==> config.mk <==
export PLATFORM = ihp-sg13g2
export DESIGN_NAME = score_bus_generator
export DESIGN_NICKNAME = d
export VERILOG_FILES = /design/src/rtl/score_bus_generator_pkg.sv /design/src/rtl/score_bus_generator_channel.sv /design/src/rtl/score_bus_generator.sv
export SDC_FILE = /design/constraint.sdc
export NUM_CORES = 1
export LEC_CHECK = 0
export ABC_AREA = 1
export BUFFER_PORTS_ARGS = -buffer_cell sg13g2_buf_2
export CAP_MARGIN = 20
export CORE_MARGIN = 24
export CORE_UTILIZATION = 54
export DETAILED_ROUTE_END_ITERATION = 12
export PLACE_DENSITY = 0.84
export SETUP_SLACK_MARGIN = 0.4
export SYNTH_ARGS = -nofsm -noshare
export SYNTH_HDL_FRONTEND = slang
export SYNTH_HIERARCHICAL = 1
export SYNTH_SLANG_ARGS = --single-unit
==> constraint.sdc <==
create_clock -name Clock -period 0.9 [get_ports Clock]
set_input_delay 0.18 -clock Clock [delete_from_list [all_inputs] [get_ports Clock]]
set_output_delay 0.18 -clock Clock [all_outputs]
set_load 0.1 [all_outputs]
==> src/rtl/score_bus_generator_pkg.sv <==
// Shared types and constants for the score bus producer.
package score_bus_generator_pkg;

    localparam int unsigned SCORE_W       = 7;
    localparam int unsigned SCORE_MAX_DEF = 100;

    typedef enum logic [1:0] {
        IDLE,
        RUN,
        HOLD
    } stateT;

endpackage

==> src/rtl/score_bus_generator_channel.sv <==
// One saturating score counter; an increment and a decrement in the same cycle cancel out.
module score_channel
    import score_bus_generator_pkg::*;
#(
    parameter int unsigned SCORE_MAX = SCORE_MAX_DEF
) (
    input  logic               Clock,
    input  logic               Reset,
    input  logic               clear,
    input  logic               enable,
    input  logic               inc,
    input  logic               dec,
    output logic [SCORE_W-1:0] score
);

    logic [SCORE_W-1:0] scoreQ, scoreD;

    always_comb begin
        scoreD = scoreQ;
        if (clear) begin
            scoreD = '0;
        end else if (enable) begin
            // Limits are checked before the add/subtract, so no carry or borrow escapes.
            case ({inc, dec})
                2'b10: if (scoreQ < SCORE_W'(SCORE_MAX)) scoreD = scoreQ + SCORE_W'(1);
                2'b01: if (scoreQ != '0) scoreD = scoreQ - SCORE_W'(1);
                default: scoreD = scoreQ;
            endcase
        end
    end

    always_ff @(posedge Clock) begin
        if (Reset) begin
            scoreQ <= '0;
        end else begin
            scoreQ <= scoreD;
        end
    end

    assign score = scoreQ;

endmodule

==> src/rtl/score_bus_generator.sv <==
// Timed scoring rounds with a valid/ack handoff of four frozen score buses.
// Optional decay of all channels is built only when SCORE_DECAY_EN is defined.
module score_bus_generator
    import score_bus_generator_pkg::*;
#(
    parameter int unsigned ROUND_CYCLES = 1000,
    parameter int unsigned SCORE_MAX    = SCORE_MAX_DEF,
    parameter int unsigned DECAY_PERIOD = 64
) (
    input  logic               Clock,
    input  logic               Reset,
    input  logic               Start,
    input  logic [3:0]         Inc,
    input  logic               Ack,
    output logic [SCORE_W-1:0] BusA,
    output logic [SCORE_W-1:0] BusB,
    output logic [SCORE_W-1:0] BusC,
    output logic [SCORE_W-1:0] BusD,
    output logic               Valid,
    output logic               Busy
);

    localparam int unsigned TIMER_W = $clog2(ROUND_CYCLES + 1);

    stateT              stateQ, stateD;
    logic [TIMER_W-1:0] timerQ, timerD;
    logic               startRound;
    logic               runStep;
    logic               decayStep;
    logic [SCORE_W-1:0] score [4];

    assign startRound = (stateQ == IDLE) && Start;
    assign runStep    = (stateQ == RUN);

    always_comb begin
        stateD = stateQ;
        timerD = timerQ;
        case (stateQ)
            IDLE: begin
                if (Start) begin
                    stateD = RUN;
                    timerD = TIMER_W'(ROUND_CYCLES);
                end
            end
            RUN: begin
                timerD = timerQ - TIMER_W'(1);
                if (timerQ == TIMER_W'(1)) stateD = HOLD;
            end
            HOLD: begin
                if (Ack) stateD = IDLE;
            end
            default: stateD = IDLE;
        endcase
    end

    always_ff @(posedge Clock) begin
        if (Reset) begin
            stateQ <= IDLE;
            timerQ <= '0;
        end else begin
            stateQ <= stateD;
            timerQ <= timerD;
        end
    end

`ifdef SCORE_DECAY_EN
    localparam int unsigned DECAY_W = $clog2(DECAY_PERIOD + 1);

    logic [DECAY_W-1:0] decayQ;

    assign decayStep = runStep && (decayQ == DECAY_W'(DECAY_PERIOD - 1));

    always_ff @(posedge Clock) begin
        if (Reset || startRound) begin
            decayQ <= '0;
        end else if (runStep) begin
            decayQ <= decayStep ? '0 : decayQ + DECAY_W'(1);
        end
    end
`else
    // DECAY_PERIOD has no effect without decay.
    assign decayStep = 1'b0 && (DECAY_PERIOD == 0);
`endif

    for (genvar i = 0; i < 4; i++) begin : gChan
        score_channel #(
            .SCORE_MAX(SCORE_MAX)
        ) uChan (
            .Clock (Clock),
            .Reset (Reset),
            .clear (startRound),
            .enable(runStep),
            .inc   (Inc[i]),
            .dec   (decayStep),
            .score (score[i])
        );
    end

    assign BusA  = score[0];
    assign BusB  = score[1];
    assign BusC  = score[2];
    assign BusD  = score[3];
    assign Valid = (stateQ == HOLD);
    assign Busy  = (stateQ == RUN);

endmodule
==> flow_summary.ini, run 1 <==
[floorplanning]
start_util_pct = 56.6
row_count = 25
dieHeight_microns = 147
die_width_microns = 147
core_area_sq_um = 9340
num_io_pins = 38
tap_cells = 0
dieArea_sq_um = 21600

[pwr]
p_leak_nw = 163
power_density_nw_per_um2 = 561
peakVddDrop_mv = 6.11
p_total_mw = 4.93

[clocking]
cts_tree = done
cts_max_level = 3
cts_buffer_depth = 2
holdBufCountCts = 0
cts_made_buffers = 9
clock_sinks = 40
clock_latency_ns = 0.24
clk_pin_slew_ns = 0.05
cts_root_buf = buf_4

[worst_setup_path]
crit_type = flip-flop to flip-flop
critPathCaptureType = flip-flop
critical_path.startpoint = gChan[3].uChan/score[1]$_SDFFE_PP0P_
startpoint_type = flip-flop
crit_fanout = 3
arrival_ns = 1.37
r2r-start = gChan[3].uChan/score[1]$_SDFFE_PP0P_
required_ns = 1.03

[grt]
gr-usage-all-layers_pct = 9.69
grt_pass1_wl_microns = 23900
grt_pass1_vias = 3513
antenna_found_initial = 0
grt_max_degree = 12
gr-total-overflow = 0

[cells_and_area]
most-common-layout-cells = 100 x buf_1, 46 x nand2_1, 40 x a21oi_1, 40 x tiehi, 39 x inv_1
antenna_cells = 0
final_nets = 630
regArea_sq_um = 2020
multi_input_area_sq_um = 2980
mostFrequentLayoutCell = buf_1
fill_cells = 178
drive_gt1_share_pct = 33.8
area_growth_pct = 66.4

[detailed_routing]
vias = 4310
wire_per_inst_microns = 33.4
drc_errors = 0
via_per_inst = 6.91
drt-total-wl_microns = 20900
drt_iter0_drc = 761
antenna_left = 0
first_pass_iters = 5

[status]
status = finished, violations left
violations = setup timing

[synth]
ys_ff_latch = 40
syn_area_sq_um = 5290
seq_area_frac_synth_pct = 37.1
synthCells = 404
ys_types = 27
synth_warnings = 7
syn_avg_cell_area_sq_um = 13.1

[sta]
setup_viol = 41
fanout_violations = 0
fmax_ghz = 0.806
tns_ns = -8.26
report.final.slew_viol_count = 0
period_share_pct = 138
fin_crit_ns = 1.24
finalWorstSetupSlack_ns = -0.340
hold_viol = 0
rsz0062_at_grt = yes
slew_headroom_pct = 89.5
skew_ns = 0.00783
worstMarginPinSlew_ns = 0.262

[placed_design]
hpwl_microns = 8270
port_buffers = 37
dpl_worst_slack_ns = -0.0974
gp_congestion = 0.509

[flow_run]
drv_cap = 0

[hold_path]
hold_path.startpoint = Ack
hold_class = primary input to flip-flop
timing repair:
action / 4_1_cts / 5_1_grt
endpoints found under the setup margin: 70 / 70
pin swaps: 24 / 26
resized for setup: 151 / 32
setup buffers: 17 / 25
power by group:
part / total, mW / switching, mW / internal, mW
logic: 1.37 / 0.800 / 0.569
registers: 2.60 / 0.0703 / 2.53
clock network: 0.963 / 0.544 / 0.419
total: 4.93 / 1.41 / 3.52
Yosys cell counts (all sizes together):
cell    number  area share, %
tielo        1           0.14
nand2       77             12
nor4         2           0.41
nand2b       6            1.0
a21oi       50            9.0
inv         61            7.0
xor2         8            2.2
and3         2           0.48
nor2b       12            2.3
nand3       23            3.9
tiehi        5           0.69
nand3b       4           0.96
nand4        8            1.6
nor3        14            3.1
buf          5            1.9
o21ai       33            5.7
xnor2       20            5.5
dfrbpq      40             37
nor2        33            5.3
layout make-up:
cell class                      instances  area share [%]
Inverter                               61            4.68
Timing Repair Buffer                  170            32.8
Multi-Input combinational cell        292            33.8
Clock buffer                           13            1.82
Sequential cell                        40            23.0
Tie cell                               48            3.96
critical path: stages (launching register included):
cell and delay (ns):
dfrbpq_2 0.21, inv_1 0.06, nand2_1 0.08, a21oi_2 0.11, nor3_2 0.16, nand3_1 0.20
nand3_1 0.12, nand2_1 0.11, nand2_2 0.05, nor2b_2 0.03
stage by stage:
stage          std cells  util (%)  instance area, sq um  hold slack (ns)
6_report             624      94.1                  8800            0.158
3_5_place_dp         569      71.3                  6660            0.289
4_1_cts              599      89.7                  8380            0.145
2_1_floorplan        446         -                  5720            0.277
3_3_place_gp         569      71.3                  6660            0.288
5_1_grt              624      94.1                  8800            0.139
cells by family after synthesis:
group	after synthesis	share of synthesized area (%)
compound gates	83	14.7
xor+xnor	28	7.69
buf+inv	66	8.92
flops	40	37.1
other cells	6	0.824
simple gates	181	30.9
path summary, 6_finish.rpt:
path | end | slack [ns] | cells after the start
worst min-delay path | stateQ[1]$_SDFFE_PP0P_ | 0.16 | 3
worst min register to register | timerQ[4]$_SDFFE_PP0P_ | 0.35 | 2
worst max-delay path | gChan[3].uChan/score[6]$_SDFFE_PP0P_ | -0.34 | 9
worst max register to register | gChan[3].uChan/score[6]$_SDFFE_PP0P_ | -0.34 | 9
layer usage:
layer	vias up	global-route usage [%]	routed length (microns)
Metal4	12	0.786	3840
Metal2	2060	26.4	9590
Metal5	-	0	56
Metal1	1725	-	-
Metal3	513	13.3	7390
flip-flops by register name (all words and copies together) (netlist names):
register           cells
timerQ                10
gChan.uChan/score     28
stateQ                 2
Power figures use the tool's default switching activity.
==> run 2: changes to the inputs <==
- MAX_ROUTING_LAYER: default -> Metal4
==> flow_summary.ini, run 2 (same netlist as run 1, synthesis figures left out) <==
[status]
status = finished, violations left
violations = setup timing

[detailed_routing]
vias = 4293
wire_per_inst_microns = 33.5
via_per_inst = 6.89
first_pass_iters = 5
antenna_left = 0
drt-total-wl_microns = 20900
drt_iter0_drc = 654
drc_errors = 0

[floorplanning]
num_io_pins = 38
die_width_microns = 147
dieHeight_microns = 147
tap_cells = 0
core_area_sq_um = 9340
row_count = 25
dieArea_sq_um = 21600
start_util_pct = 56.6

[grt]
grt_pass1_vias = 3509
grt_pass1_wl_microns = 24000
gr-usage-all-layers_pct = 13.5
grt_max_degree = 12
gr-total-overflow = 0
antenna_found_initial = 0

[worst_setup_path]
r2r-end = gChan[3].uChan/score[6]$_SDFFE_PP0P_
startpoint_type = flip-flop
arrival_ns = 1.38
crit_type = flip-flop to flip-flop
critical_path.startpoint = gChan[3].uChan/score[1]$_SDFFE_PP0P_
rr_worst_depth = 9
cpMaxStageDelayCell = dfrbpq_2
path_cells = inv_1 > nand2_1 > a21oi_2 > nor3_2 > nand3_1 > nand3_1 > nand2_1 > nand2_2 > nor2b_2
required_ns = 1.03
critPathCaptureType = flip-flop
r2r_setup_slack_ns = -0.36
max_stage_delay_ns = 0.21
crit_fanout = 3
r2r-start = gChan[3].uChan/score[1]$_SDFFE_PP0P_

[sta]
finalWorstSetupSlack_ns = -0.356
skew_ns = 0.00743
hold_slack_ns = 0.155
hold_viol = 0
report.final.slew_viol_count = 0
fanout_violations = 0
rsz0062_at_grt = yes
period_share_pct = 140
fmax_ghz = 0.796
fin_crit_ns = 1.26
worstMarginPinSlew_ns = 0.307
slew_headroom_pct = 87.8
setup_viol = 41

[hold_path]
holdPathStages = 3
hold_path.startpoint = Ack
min_to = stateQ[1]$_SDFFE_PP0P_
hold_class = primary input to flip-flop

[pwr]
peakVddDrop_mv = 10.4
power_density_nw_per_um2 = 559
seqPwrFrac_pct = 52.8
p_sw_share_pct = 28.5
power.switching_mw = 1.40
power_frac_comb_pct = 27.9
p_leak_nw = 162
p_int_mw = 3.52
power_frac_clock_pct = 19.2

[clocking]
cts_max_level = 3
clock_sinks = 40
clock_latency_ns = 0.24
clk_pin_slew_ns = 0.05
cts_made_buffers = 9
cts_buffer_depth = 2
cts_root_buf = buf_4
cts_tree = done
holdBufCountCts = 0

[cells_and_area]
area_growth_pct = 66.3
largest_reg_flops = 28
mostFrequentLayoutCell = buf_1
most-common-layout-cells = 98 x buf_1, 47 x nand2_1, 40 x tiehi, 39 x inv_1, 39 x a21oi_1
final_nets = 629
fill_cells = 177
antenna_cells = 0
instances_no_fill = 623
drive_gt1_share_pct = 34.0

[placed_design]
port_buffers = 37
hpwl_microns = 8270
dp_cells = 569
gp_congestion = 0.629

[flow_run]
drv_cap = 0
[run 2: cell types whose count changed in the layout (fill, tap and decap cells not counted), sizes merged]
cell and delta:
buf -1
[run 2: what timing repair did]
| item | in CTS | in global routing |
|---|---|---|
| endpoints found under the setup margin | 70 | 70 |
| gates resized for setup | 151 | 33 |
| pin swaps | 24 | 25 |
| endpoints found under the hold margin | 0 | 0 |
| setup buffers | 17 | 24 |
[run 2: final cells by class]
type	instances	area, sq um	share of cell area, %
Multi-Input combinational cell	292	2980	33.9
Timing Repair Buffer	169	2880	32.7
Sequential cell	40	2020	23.0
Inverter	61	412	4.68
Tie cell	48	348	3.96
Clock buffer	13	160	1.82
[run 2: how the worst max path moves through the flow]
stage	to	slack, ns
2_1_floorplan	gChan[0].uChan/score[6]$_SDFFE_PP0P_	-0.35
3_3_place_gp	gChan[2].uChan/score[6]$_SDFFE_PP0P_	-0.05
3_5_place_dp	gChan[3].uChan/score[6]$_SDFFE_PP0P_	-0.1
4_1_cts	gChan[3].uChan/score[6]$_SDFFE_PP0P_	-0.1
5_1_grt	gChan[3].uChan/score[4]$_SDFFE_PP0P_	-0.39
6_report	gChan[3].uChan/score[6]$_SDFFE_PP0P_	-0.36
[run 2: stage by stage]
stage	setup slack, ns	area (sq um)	power (mW)	TNS (ns)	utilization [%]
2_1_floorplan	-0.354	5720	3.21	-9.88	-
3_3_place_gp	-0.0459	6660	3.42	-0.711	71.3
3_5_place_dp	-0.0974	6660	3.45	-1.75	71.3
4_1_cts	-0.0985	8380	4.56	-2.02	89.7
5_1_grt	-0.387	8790	5.05	-10.66	94.1
6_report	-0.356	8790	4.92	-8.27	94.1
[run 2: power groups by stage]
| stage | Sequential (mW) | Clock (mW) | Combinational (mW) |
|---|---|---|---|
| floorplan | 2.75 | 0 | 0.466 |
| global placement | 2.60 | 0 | 0.815 |
| detailed placement | 2.61 | 0 | 0.843 |
| CTS | 2.59 | 0.860 | 1.11 |
| global route | 2.60 | 1.01 | 1.44 |
| finish | 2.60 | 0.947 | 1.37 |
[run 2: per-layer routing]
| layer | vias up | global-route usage (%) | wire (microns) |
|---|---|---|---|
| Metal3 | 527 | 13.3 | 7600 |
| Metal4 | 0 | 0.574 | 3890 |
| Metal5 | - | - | 0 |
| Metal2 | 2042 | 26.6 | 9410 |
| Metal1 | 1724 | - | - |
[run 2: critical path: cells and delay by family, from the launching register on]
family | cells | cell delay, ns
compound gates | 1 | 0.12
buf+inv | 1 | 0.07
flops | 1 | 0.21
simple gates | 7 | 0.75
==> run 3: changes to the inputs <==
- CORE_UTILIZATION: 54 -> 55
- PLACE_DENSITY: 0.84 -> 0.82
- clock period: 0.9 -> 1.4 ns (I/O delays scaled with it)
==> flow_summary.ini, run 3 (same netlist as run 1, synthesis figures left out) <==
[status]
status = complete, no violations

[sta]
fin_crit_ns = 1.05
finalWorstSetupSlack_ns = 0.353
setup_viol = 0
hold_viol = 0
period_share_pct = 74.8
worstMarginPinSlew_ns = 0.218
rsz0062_at_grt = yes
hold_slack_ns = 0.239
report.final.slew_viol_count = 0
slew_headroom_pct = 91.3
tns_ns = 0
skew_ns = 0.00468
fanout_violations = 0
fmax_ghz = 0.955

[placed_design]
port_buffers = 37
hpwl_microns = 7270
dp_cells = 482
dpl_worst_slack_ns = 0.264
gp_congestion = 0.592

[floorplanning]
core_area_sq_um = 9250
dieHeight_microns = 146
tap_cells = 0
row_count = 25
num_io_pins = 38
dieArea_sq_um = 21300
die_width_microns = 146
start_util_pct = 57.1

[pwr]
peakVddDrop_mv = 5.88
power_density_nw_per_um2 = 409
p_leak_nw = 193

[cells_and_area]
mostFrequentLayoutCell = buf_1
multi_input_area_sq_um = 2910
most-common-layout-cells = 54 x buf_1, 46 x a21oi_1, 46 x nand2_1, 40 x tiehi, 37 x inv_1
regArea_sq_um = 1990
antenna_cells = 0
fill_cells = 443
final_nets = 555
drive_gt1_share_pct = 29.5
largest_reg_flops = 28
instances_no_fill = 552
area_growth_pct = 29.3

[detailed_routing]
drt_iter0_drc = 295
first_pass_iters = 4
antenna_left = 0
wire_per_inst_microns = 18.7
via_per_inst = 5.37
drt-total-wl_microns = 10300
vias = 2962
drc_errors = 0

[clocking]
cts_buffer_depth = 2
cts_made_buffers = 9
clock_latency_ns = 0.23
cts_root_buf = buf_4
clk_pin_slew_ns = 0.04
cts_max_level = 3
cts_tree = done
holdBufCountCts = 0
clock_sinks = 40

[grt]
grt_max_degree = 12
gr-total-overflow = 0
antenna_found_initial = 0
gr-usage-all-layers_pct = 8.88
grt_pass1_vias = 2807
grt_pass1_wl_microns = 16200

[worst_setup_path]
critPathCaptureType = flip-flop
required_ns = 1.50
crit_type = flip-flop to flip-flop
startpoint_type = flip-flop
crit_fanout = 5
arrival_ns = 1.15

[hold_path]
hold_class = primary input to flip-flop

[flow_run]
drv_cap = 0
## run 3: where the power goes
group | internal [mW] | switching [mW] | total (mW)
combinational | 0.194 | 0.360 | 0.554
sequential | 1.62 | 0.0403 | 1.66
clock | 0.292 | 0.286 | 0.578
total | 2.11 | 0.686 | 2.80
## run 3: per-stage QoR
step	area, sq um	total power [mW]	utilization (%)
floorplan	5690	2.06	-
global placement	5950	2.13	64.3
detailed placement	5950	2.14	64.3
CTS	6440	2.74	69.5
global route	6840	2.93	73.9
finish	6840	2.80	73.9
## run 3: metal layers
layer | routed length (microns) | vias up | global-route usage [%]
Metal5 | 0 | - | -
Metal4 | 430 | 0 | 0
Metal3 | 4240 | 93 | 9.78
Metal2 | 5670 | 1289 | 16.6
Metal1 | - | 1580 | -
## run 3: critical path, stage by stage, from the launching register on
cell      delay [ns]
dfrbpq_2        0.22
inv_2           0.04
nor2_2          0.12
buf_2           0.13
nand2_2         0.07
inv_2           0.03
nand2_2         0.07
buf_2           0.10
buf_1           0.07
a21oi_1         0.08
## run 3: cell type report
class	count	area share [%]
multi-input cells	292	42.6
flip-flops and latches	40	29.2
repair buffers	95	14.6
inverters	61	5.97
tie cells	48	5.09
clock buffers	16	2.65
## run 3: path summary, 6_finish.rpt
check                    startpoint                                   end  slack [ns]  cells after the start
min                           Reset                timerQ[3]$_SDFFE_PP0P_        0.24                      2
min reg2reg  timerQ[0]$_SDFFE_PP0P_                timerQ[0]$_SDFFE_PP0P_        0.31                      1
max          stateQ[0]$_SDFFE_PP0P_  gChan[0].uChan/score[0]$_SDFFE_PP0P_        0.35                      9
max reg2reg  stateQ[0]$_SDFFE_PP0P_  gChan[0].uChan/score[0]$_SDFFE_PP0P_        0.35                      9
## run 3: what timing repair did
item | 4_1_cts | 5_1_grt
pin swaps | 7 | 20
setup buffers | 24 | 30
setup endpoints to repair | 37 | 51
gates resized for setup | 23 | 43
